===== config.mk =====
export PLATFORM = ihp-sg13g2
export DESIGN_NAME = gate_unit_arbiter
export DESIGN_NICKNAME = d
export VERILOG_FILES = /design/src/rtl/gate_unit_arbiter.sv
export SDC_FILE = /design/constraint.sdc
export NUM_CORES = 1
export LEC_CHECK = 0
export ABC_AREA = 0
export CAP_MARGIN = 20
export CORE_MARGIN = 18
export CORE_UTILIZATION = 40
export CTS_CLUSTER_DIAMETER = 100
export DETAILED_ROUTE_END_ITERATION = 10
export DONT_BUFFER_PORTS = 1
export SLEW_MARGIN = 10
export SYNTH_ARGS = -nofsm -noshare
export SYNTH_HDL_FRONTEND = slang
export SYNTH_SLANG_ARGS = --single-unit

===== constraint.sdc =====
create_clock -name iClk -period 1.51 [get_ports iClk]
set_clock_uncertainty 0.2 [all_clocks]
set_input_delay 0.302 -clock iClk [delete_from_list [all_inputs] [get_ports iClk]]
set_output_delay 0.302 -clock iClk [all_outputs]
set_load 0.005 [all_outputs]

===== src/rtl/gate_unit_arbiter.sv =====
// Four-requester round-robin arbiter in front of one shared WIDTH-bit AND/OR/NOT/XOR unit.
// Each granted operation takes three cycles: latch (IDLE), evaluate (EXEC), report (DONE).
module gate_unit_arbiter #(
  parameter int WIDTH = 8
) (
  input  logic               iClk,
  input  logic               iRst,
  input  logic [3:0]         iReq,
  input  logic [7:0]         iOp,
  input  logic [4*WIDTH-1:0] iA,
  input  logic [4*WIDTH-1:0] iB,
  output logic [3:0]         oGnt,
  output logic [1:0]         oGntId,
  output logic               oValid,
  output logic [WIDTH-1:0]   oResult,
  output logic               oBusy
);

  // Handshake: requester k holds iReq[k] high with iOp/iA/iB slice k stable until it
  // sees oGnt[k] (a one-cycle pulse together with oValid/oResult), then drops iReq[k].
  typedef enum logic [1:0] {
    IDLE = 2'd0,
    EXEC = 2'd1,
    DONE = 2'd2
  } state_t;

  state_t             state_q;
  logic [1:0]         ptr_q;
  logic [1:0]         op_q;
  logic [WIDTH-1:0]   a_q;
  logic [WIDTH-1:0]   b_q;
  logic [3:0]         gnt_q;
  logic [1:0]         gnt_id_q;
  logic               valid_q;
  logic [WIDTH-1:0]   result_q;
  logic               busy_q;

  logic               win_found;
  logic [1:0]         win_id;
  logic [1:0]         cand;
  logic [1:0]         win_op;
  logic [WIDTH-1:0]   win_a;
  logic [WIDTH-1:0]   win_b;
  logic [WIDTH-1:0]   result_d;

  // Scan starts at ptr_q so the requester just served is considered last.
  always_comb begin
    win_found = 1'b0;
    win_id    = 2'd0;
    cand      = 2'd0;
    for (int i = 0; i < 4; i++) begin
      cand = ptr_q + 2'(i);
      if (!win_found && iReq[cand]) begin
        win_found = 1'b1;
        win_id    = cand;
      end
    end
  end

  always_comb begin
    win_op = 2'd0;
    win_a  = '0;
    win_b  = '0;
    for (int k = 0; k < 4; k++) begin
      if (win_id == 2'(k)) begin
        win_op = iOp[2*k +: 2];
        win_a  = iA[WIDTH*k +: WIDTH];
        win_b  = iB[WIDTH*k +: WIDTH];
      end
    end
  end

  always_comb begin
    case (op_q)
      2'b00:   result_d = a_q & b_q;
      2'b01:   result_d = a_q | b_q;
      2'b10:   result_d = ~a_q;
      default: result_d = a_q ^ b_q;
    endcase
  end

  always_ff @(posedge iClk) begin
    if (iRst) begin
      state_q  <= IDLE;
      ptr_q    <= 2'd0;
      op_q     <= 2'd0;
      a_q      <= '0;
      b_q      <= '0;
      gnt_q    <= 4'd0;
      gnt_id_q <= 2'd0;
      valid_q  <= 1'b0;
      result_q <= '0;
      busy_q   <= 1'b0;
    end else begin
      gnt_q   <= 4'd0;
      valid_q <= 1'b0;
      case (state_q)
        IDLE: begin
          if (win_found) begin
            op_q     <= win_op;
            a_q      <= win_a;
            b_q      <= win_b;
            gnt_id_q <= win_id;
            busy_q   <= 1'b1;
            state_q  <= EXEC;
          end
        end
        EXEC: begin
          result_q <= result_d;
          state_q  <= DONE;
        end
        DONE: begin
          // Strobe lands in the following IDLE cycle, so oBusy already reads low.
          valid_q <= 1'b1;
          gnt_q   <= 4'b0001 << gnt_id_q;
          ptr_q   <= gnt_id_q + 2'd1;
          busy_q  <= 1'b0;
          state_q <= IDLE;
        end
        default: begin
          busy_q  <= 1'b0;
          state_q <= IDLE;
        end
      endcase
    end
  end

  assign oGnt    = gnt_q;
  assign oGntId  = gnt_id_q;
  assign oValid  = valid_q;
  assign oResult = result_q;
  assign oBusy   = busy_q;

endmodule


==> results of run 1 <==
## metrics by stage
stage	total power, mW	hold slack (ns)	worst slack, ns	cell area [um^2]	cells
after floorplan	1.90	0.0888	0.146	5050	355
after global placement	1.94	0.108	0.0243	4890	360
after detailed placement	1.95	0.116	0.0140	4890	360
after CTS	2.41	0.0357	0.0517	5050	372
after global routing	2.51	0.0402	0.00461	5090	377
final	2.39	0.0541	0.0928	5090	377
## worst min path at each step
stage	from	to	cells past startpoint
6_report	iA[12]	a_q[4]	2
5_1_grt	iA[7]	a_q[7]	2
4_1_cts	iA[12]	a_q[4]	2
3_5_place_dp	oGntId[1]	oGnt[1]	1
3_3_place_gp	state_q[0]	state_q[1]	2
2_1_floorplan	oGntId[1]	oGnt[1]	1
## cells by family after synthesis
kind of cell | Yosys count | share of synthesized area [%]
AOI/OAI and AO/OA | 122 | 26.8
and+or+nand+nor | 117 | 22.6
DFF | 38 | 38.9
buffers and inverters | 37 | 10.5
xor gates and xnor gates | 2 | 0.607
muxes | 1 | 0.379
other | 1 | 0.152
## power breakdown
group,switching [mW],total [mW],internal (mW)
logic,0.227,0.390,0.163
clock network,0.221,0.444,0.222
registers,0.0623,1.55,1.49
## sequential cells by signal, summed over array words and instances (netlist names)
| name | flops |
|---|---|
| oResult | 8 |
| oGntId | 2 |
| state_q | 2 |
| ptr_q | 2 |
| oBusy | 1 |
| oGnt | 4 |
| oValid | 1 |
| b_q | 8 |
| a_q | 8 |
| op_q | 2 |
## worst max-delay path, stage by stage
cell           delay (ns)
dlygate4sd3_1        0.43
buf_1                0.17
buf_2                0.15
nor2_1               0.10
nand2_1              0.09
nor2_1               0.06
## per-layer routing
metal / wire, um / track usage [%]
Metal2: 5280 / 16.5
Metal3: 5040 / 11.1
Metal4: 378 / 0.349
Metal5: 21 / 0
## area by class of cell
cell class | count | area share, %
clock buffer | 9 | 2.57
clock inverter | 2 | 0.214
inverter | 10 | 1.07
multi-input combinational | 242 | 47.4
sequential | 38 | 36.6
tie | 38 | 5.42
timing repair buffer | 38 | 6.74
## cell usage in the layout, fill, tap and decap left out, types with 2 or more instances in the layout
cell type  count
and3_1        10
xnor2_1        2
or2_1          3
nor4_1         9
dfrbpq_1      37
o21ai_1       41
nand2_1        8
a221oi_1      21
a21o_1        16
a22oi_1        3
buf_2         10
nand3_1       16
buf_4         10
inv_1         12
buf_8          2
buf_1         24
a21oi_1       41
nand2b_1      12
nor3_1         4
tiehi         38
nor2b_1        4
and2_1         7
nor2_1        35
or3_1          2
## timing repair
action / 4_1_cts / 5_1_grt
hold buffers: 1 / 0
setup endpoints to repair: 0 / 16
hold endpoints to repair: 18 / 0
resized for setup: 0 / 3
setup buffers: 0 / 3
==> summary.txt, run 1 <==
Status -> finished, final reports clean
Period utilisation layout -> 93.9%
Critical R2R Capture -> op_q[0]
Rows -> 28
Initial core utilization -> 41.5%
Number of I/O port buffers -> 0
Pwr/cell area -> 469 nW/um^2
# clock sinks -> 38
Worst vdd ir -> 2.47 mV
Worst min-delay path category -> in2reg
P_leak -> 415 nW
Tmin final -> 1.42 ns
Leading area contributor after synthesis -> dfrbpq_1
Relative slew slack -> 89.2%
Synth top cells by count -> 41 x a21oi_1, 41 x o21ai_1, 38 x dfrbpq_1
Via density -> 6.45
Die width -> 145 um
Register area share after synthesis -> 38.9%
Ports -> 94
Synth top area cells -> dfrbpq_1 39%, a21oi_1 7.8%, o21ai_1 7.8%, buf_8 6.4%, a221oi_1 6.4%
F_max -> 706 MHz
WL final -> 10700 um
Slew Viols, Final -> 0
Synthesized cell area -> 4780 um^2
Vias in the first global route -> 2392
Root Buffer -> buf_4
Drt first pass iters -> 4
FF-to-FF Start -> ptr_q[1]
Worst EP required -> 1.40 ns
Clock transition at the registers of the reported paths -> 0.05 ns
Setup TNS -> 0 ns
Sequential Area -> 1860 um^2
Initial antenna violation count -> 0
R2r setup slk -> 0.11 ns
Total number of vias -> 2430
Unrepaired setup endpoints after global routing -> no
Ys flop type -> dfrbpq_1
Max-cap violation count -> 0
Reg2reg path depth -> 7
Filler Cell Count -> 739
Syn-to-layout area delta -> 6.41%
Multi-input logic area -> 2410 um^2
CTS tree -> done
Nets -> 455
Routed WL per cell -> 28.4 um
Gate Count Post-Synth -> 318
Pins over their fanout limit -> 0
Die footprint -> 21100 um^2
Crit path from -> iRst
# Taps -> 0
Final Core Density -> 44.1%
DRT iter0 DRCs -> 150
Slew @ Worst Pin -> 0.272 ns
Critical path type -> in2reg
Largest net degree at the start of global routing -> 19
Total track usage -> 6.83%
GRT Residual Overflow -> 0
Avg Cell Area, Syn -> 15.0 um^2
GPL Wtd Cong -> 0.579
Die Ht -> 145 um
H-tree Lvls -> 3
Crit path DAT -> 1.31 ns
Clock buffer depth -> 2
Post-route ant nets -> 0
Yosys Warn Count -> 1
ANT cells -> 0
# DRC -> 0
Num CTS Buffers -> 9
Synth top area share -> 38.9%
Final-report hold violation count -> 0
Global-route wire length before repair -> 16100 um
Worst-skew pair later-pin latency -> 0.22 ns
Crit end category -> flop
Share of post-route cells with drive strength above 1 -> 7.69%
DP Wirelength -> 8870 um
Crit Path Max Fanout -> 8
Yosys reg bits -> 38
Setup crit end -> oGnt[3]
Final setup vio count -> 0
Yosys cell types -> 32
Startpoint types -> input pin
Core area -> 11500 um^2
Note: power is estimated with default switching activity, not from simulation.
==> run 2: changes to the inputs <==
- GPL_TIMING_DRIVEN: default -> 0
==> summary.txt, run 2 (synthesis results as in run 1) <==
Nets -> 476
Die footprint -> 21100 um^2
Slowest-stage cell, CP -> buf_1
Post-route non-filler standard cell count -> 398
Final Cell Area -> 5510 um^2
Clock buffer depth -> 2
DP Wirelength -> 9570 um
Rows -> 28
Initial core utilization -> 41.5%
Initial antenna violation count -> 0
Worst EP required -> 1.41 ns
Hold_ws -> 0.0295 ns
Metal2 WL -> 6290 um
Period utilisation layout -> 97.4%
Relative slew slack -> 88.8%
# DRC -> 0
Worst-skew pair later-pin latency -> 0.23 ns
Pins over their fanout limit -> 0
Clock transition at the registers of the reported paths -> 0.04 ns
Largest net degree at the start of global routing -> 9
Post-place setup slack -> -0.381 ns
Post-route ant nets -> 0
Startpoint types -> input pin
Total track usage -> 7.50%
GRT Residual Overflow -> 0
Pwr/cell area -> 451 nW/um^2
# Taps -> 0
Die width -> 145 um
Routed WL per cell -> 29.1 um
Worst vdd ir -> 8.69 mV
Placement-stage cell area -> 5220 um^2
Critical path type -> in2reg
GPL Wtd Cong -> 0.571
Root Buffer -> buf_4
CP most frequent cell -> buf_2
Fin worst setup slack -> 0.0397 ns
Syn-to-layout area delta -> 15.2%
H-tree Lvls -> 3
Final-report hold violation count -> 0
Pwr Total -> 2.48 mW
Global-route wire length before repair -> 17300 um
Slowest cell delay on critical path -> 0.17 ns
DRT iter0 DRCs -> 169
Status -> finished, final reports clean
Vias in the first global route -> 2570
ANT cells -> 0
Slew Viols, Final -> 0
Crit end category -> flop
Drt first pass iters -> 4
Tmin final -> 1.47 ns
Number of I/O port buffers -> 0
Via density -> 6.19
Final setup vio count -> 0
# clock sinks -> 38
R2r setup slk -> 0.08 ns
Ports -> 94
P_leak -> 401 nW
Num CTS Buffers -> 9
Core area -> 11500 um^2
Metal3 WL -> 5120 um
Max-cap violation count -> 0
Die Ht -> 145 um
Crit Path Max Fanout -> 8
WL Metal4 -> 169 um
Unrepaired setup endpoints after global routing -> no
Total number of vias -> 2464
Most frequent cells in the layout -> 41 x o21ai_1, 41 x a21oi_1, 38 x tiehi
Worst min-delay path category -> in2reg
Slew @ Worst Pin -> 0.280 ns
Setup TNS -> 0 ns
Final Core Density -> 47.8%
CTS tree -> done
Share of post-route cells with drive strength above 1 -> 14.3%
Crit-path cells -> buf_4, buf_1, or4_2, nand2_2, buf_2, buf_8, buf_2, a221oi_1, a21oi_1
F_max -> 680 MHz
WL final -> 11600 um
Cells after DPL -> 378
Crit path DAT -> 1.37 ns
-- run 2: changes by cell type in the layout (fill, tap and decap cells not counted), moves of 4 or more --
cell / delta
nor2b_2: +4
nor2b_1: -4
buf_4: +9
buf_8: +11
-- run 2: repair_timing --
action,in CTS,in global routing
setup endpoints to repair,22,19
gates resized for setup,17,10
pin swaps,6,8
hold buffers,0,0
setup buffers,6,3
gates cloned,0,0
-- run 2: final cells by class --
class	instances	area (um^2)
timing repair buffer	32	285
inverter	10	54.4
sequential	38	1870
fill	705	6020
buffer	27	448
clock buffer	9	131
tie	38	276
clock inverter	2	10.9
multi-input combinational	242	2440
-- run 2: final timing paths --
check	startpoint	to	cells past startpoint
max reg2reg	ptr_q[1]	b_q[6]	8
max	iReq[3]	a_q[3]	9
min reg2reg	oBusy	oBusy	2
min	iRst	oBusy	2
-- run 2: report_power, final --
part	total [mW]	internal (mW)	switching, mW
logic	0.487	0.222	0.264
registers	1.55	1.49	0.0583
clock network	0.448	0.222	0.226
total	2.48	1.93	0.549
-- run 2: worst max-delay path, delay by kind of cell --
family / cells / cell delay (ns)
simple gates: 2 / 0.23
compound gates: 2 / 0.22
buf+inv: 5 / 0.63
-- run 2: layer usage --
metal / GRT usage, % / up-vias / share of wire [%]
Metal1: - / 1314 / -
Metal2: 19.2 / 1113 / 54
Metal3: 11.7 / 37 / 44
Metal4: 0 / 0 / 1.5
Metal5: 0 / - / 0
==> run 3: changes to the inputs <==
- ABC_AREA: 0 -> 1
==> summary.txt, run 3 <==
Status -> complete, but fails checks
Failing checks -> negative setup slack
P_leak -> 369 nW
Relative slew slack -> 86.6%
Die width -> 145 um
F_max -> 558 MHz
Slew @ Worst Pin -> 0.336 ns
Synth top area cells -> dfrbpq_1 40%, nand2_1 13%, nand3_1 12%, nor2_1 7.1%, o21ai_1 6.0%
# clock sinks -> 38
Num CTS Buffers -> 9
Period utilisation layout -> 119%
Final-report hold violation count -> 0
Grt peak-use layer -> Metal2
ANT cells -> 0
GRT Residual Overflow -> 0
Startpoint types -> flop
Ys flop type -> dfrbpq_1
Post-route ant nets -> 0
Critical R2R Capture -> b_q[4]
Die footprint -> 20900 um^2
Slowest cell delay on critical path -> 0.23 ns
Pwr/cell area -> 552 nW/um^2
Final setup vio count -> 20
Worst Hold Launch -> iRst
Largest net degree at the start of global routing -> 9
Worst Hold End -> oResult[0]
Die Ht -> 145 um
DP Wirelength -> 9950 um
DRT iter0 DRCs -> 184
Global-route wire length before repair -> 19000 um
Metal4 usage -> 0.198%
Syn-to-layout area delta -> 29.3%
Critical path buffers and inverters -> 6
Number of I/O port buffers -> 0
Placement-stage cell area -> 5120 um^2
Post-route non-filler standard cell count -> 476
Via density -> 5.64
Min-Delay Path Depth -> 2
Root Buffer -> buf_4
Reg2reg path depth -> 15
GR Util Metal3 -> 11.8%
Initial antenna violation count -> 0
Clock buffer depth -> 2
Pins over their fanout limit -> 0
Crit end category -> flop
R2r setup slk -> -0.28 ns
Vias in the first global route -> 2718
GPL Wtd Cong -> 0.569
Hold_ws -> 0.0476 ns
Synth top cells by count -> 87 x nand2_1, 61 x nand3_1, 46 x nor2_1
# Taps -> 0
Worst-skew pair later-pin latency -> 0.23 ns
Clock transition at the registers of the reported paths -> 0.04 ns
Tmin final -> 1.79 ns
Core area -> 11400 um^2
CTS tree -> done
Gate Count Post-Synth -> 382
Top-count cell post-synth -> nand2_1
WL final -> 12600 um
Ports -> 94
Crit path DAT -> 1.70 ns
Crit-path cells -> buf_8, buf_16, xor2_1, nor2_2, nor2_2, nand3_1, nand3_1, buf_8, buf_4, buf_16, buf_16, nand3_1, nand2_2, nor3_2, nor2_1
Crit Path Max Fanout -> 8
Rows -> 28
# DRC -> 0
Yosys reg bits -> 38
Routed WL per cell -> 26.5 um
Nets -> 554
Worst EP required -> 1.42 ns
Worst vdd ir -> 3.84 mV
Fin worst setup slack -> -0.281 ns
Synthesized cell area -> 4710 um^2
Unrepaired setup endpoints after global routing -> yes
H-tree Lvls -> 3
Drt first pass iters -> 4
FF-to-FF Start -> ptr_q[0]
Crit path from -> ptr_q[0]
Synth top area share -> 39.5%
Avg Cell Area, Syn -> 12.3 um^2
Final Cell Area -> 6090 um^2
Max-cap violation count -> 0
Yosys Warn Count -> 1
Total number of vias -> 2686
Slowest-stage cell, CP -> dfrbpq_2
Most common cell after layout, fill and taps aside -> nand2_1
Cells after DPL -> 438
Critical path type -> reg2reg
Most frequent cells in the layout -> 68 x nand2_1, 61 x nand3_1, 38 x tiehi
GR Layer Usage Metal2 -> 22.6%
Leading area contributor after synthesis -> dfrbpq_1
Total track usage -> 8.28%
Share of post-route cells with drive strength above 1 -> 20.8%
Worst min-delay path category -> in2reg
Slew Viols, Final -> 0
Initial core utilization -> 41.2%
Register area share after synthesis -> 39.5%
Yosys cell types -> 22
CP delay by family, top -> simple AND/OR/NAND/NOR gates
## run 3: repair_timing
item,CTS,global route
hold buffers,1,0
endpoints found under the setup margin,22,22
setup buffers,24,6
pin swaps,23,26
gates resized for setup,90,22
endpoints found under the hold margin,1,0
## run 3: kinds of logic (layout without fill, tap and decap cells)
logic type / after synthesis / in the layout / synth area share, %
AND/OR/NAND/NOR: 243 / 243 / 42.4
buffers and inverters: 43 / 100 / 6.62
XOR/XNOR: 2 / 2 / 0.616
flip-flops: 38 / 38 / 39.5
AO/OA/AOI/OAI: 55 / 55 / 10.7
other: 1 / 38 / 0.154
## run 3: layout make-up
| type | count | area (um^2) |
|---|---|---|
| Inverter | 27 | 154 |
| Multi-Input combinational cell | 300 | 2730 |
| Sequential cell | 38 | 1870 |
| Buffer | 13 | 194 |
| Fill cell | 671 | 5340 |
| Clock buffer | 9 | 131 |
| Clock inverter | 2 | 10.9 |
| Tie cell | 38 | 276 |
| Timing Repair Buffer | 49 | 728 |
## run 3: worst register-to-register path: cells and delay by family, from the launching register on
kind	cells	stage delay, ns
xor gates and xnor gates	1	0.17
buffers and inverters	6	0.49
DFF	1	0.23
and+or+nand+nor	8	0.59
## run 3: worst max-delay path by stage
| stage | end | cells past startpoint | slack, ns |
|---|---|---|---|
| floorplan | a_q[3] | 13 | 0.003 |
| global placement | b_q[3] | 13 | -0.33 |
| detailed placement | op_q[0] | 15 | -0.83 |
| CTS | op_q[0] | 14 | -0.23 |
| global route | a_q[0] | 15 | -0.39 |
| finish | b_q[4] | 15 | -0.28 |
## run 3: per-layer routing
layer	routed length, um	share of wire (%)
Metal2	7290	58
Metal4	285	2.3
Metal5	0	0
Metal3	5020	40
## run 3: metrics by stage
stage               setup TNS, ns  setup slack, ns  utilization, %  total power [mW]
floorplan                       0          0.00297               -              2.26
global placement            -5.77           -0.331            43.6              2.45
detailed placement         -14.51           -0.833            44.8              2.52
CTS                         -3.84           -0.233            52.4              3.32
global route                -6.96           -0.387            53.3              3.56
finish                      -4.70           -0.281            53.3              3.36
## run 3: power breakdown
| group | switching (mW) | internal [mW] |
|---|---|---|
| clock network | 0.220 | 0.222 |
| logic | 0.653 | 0.620 |
| registers | 0.0869 | 1.56 |
| total | 0.960 | 2.40 |
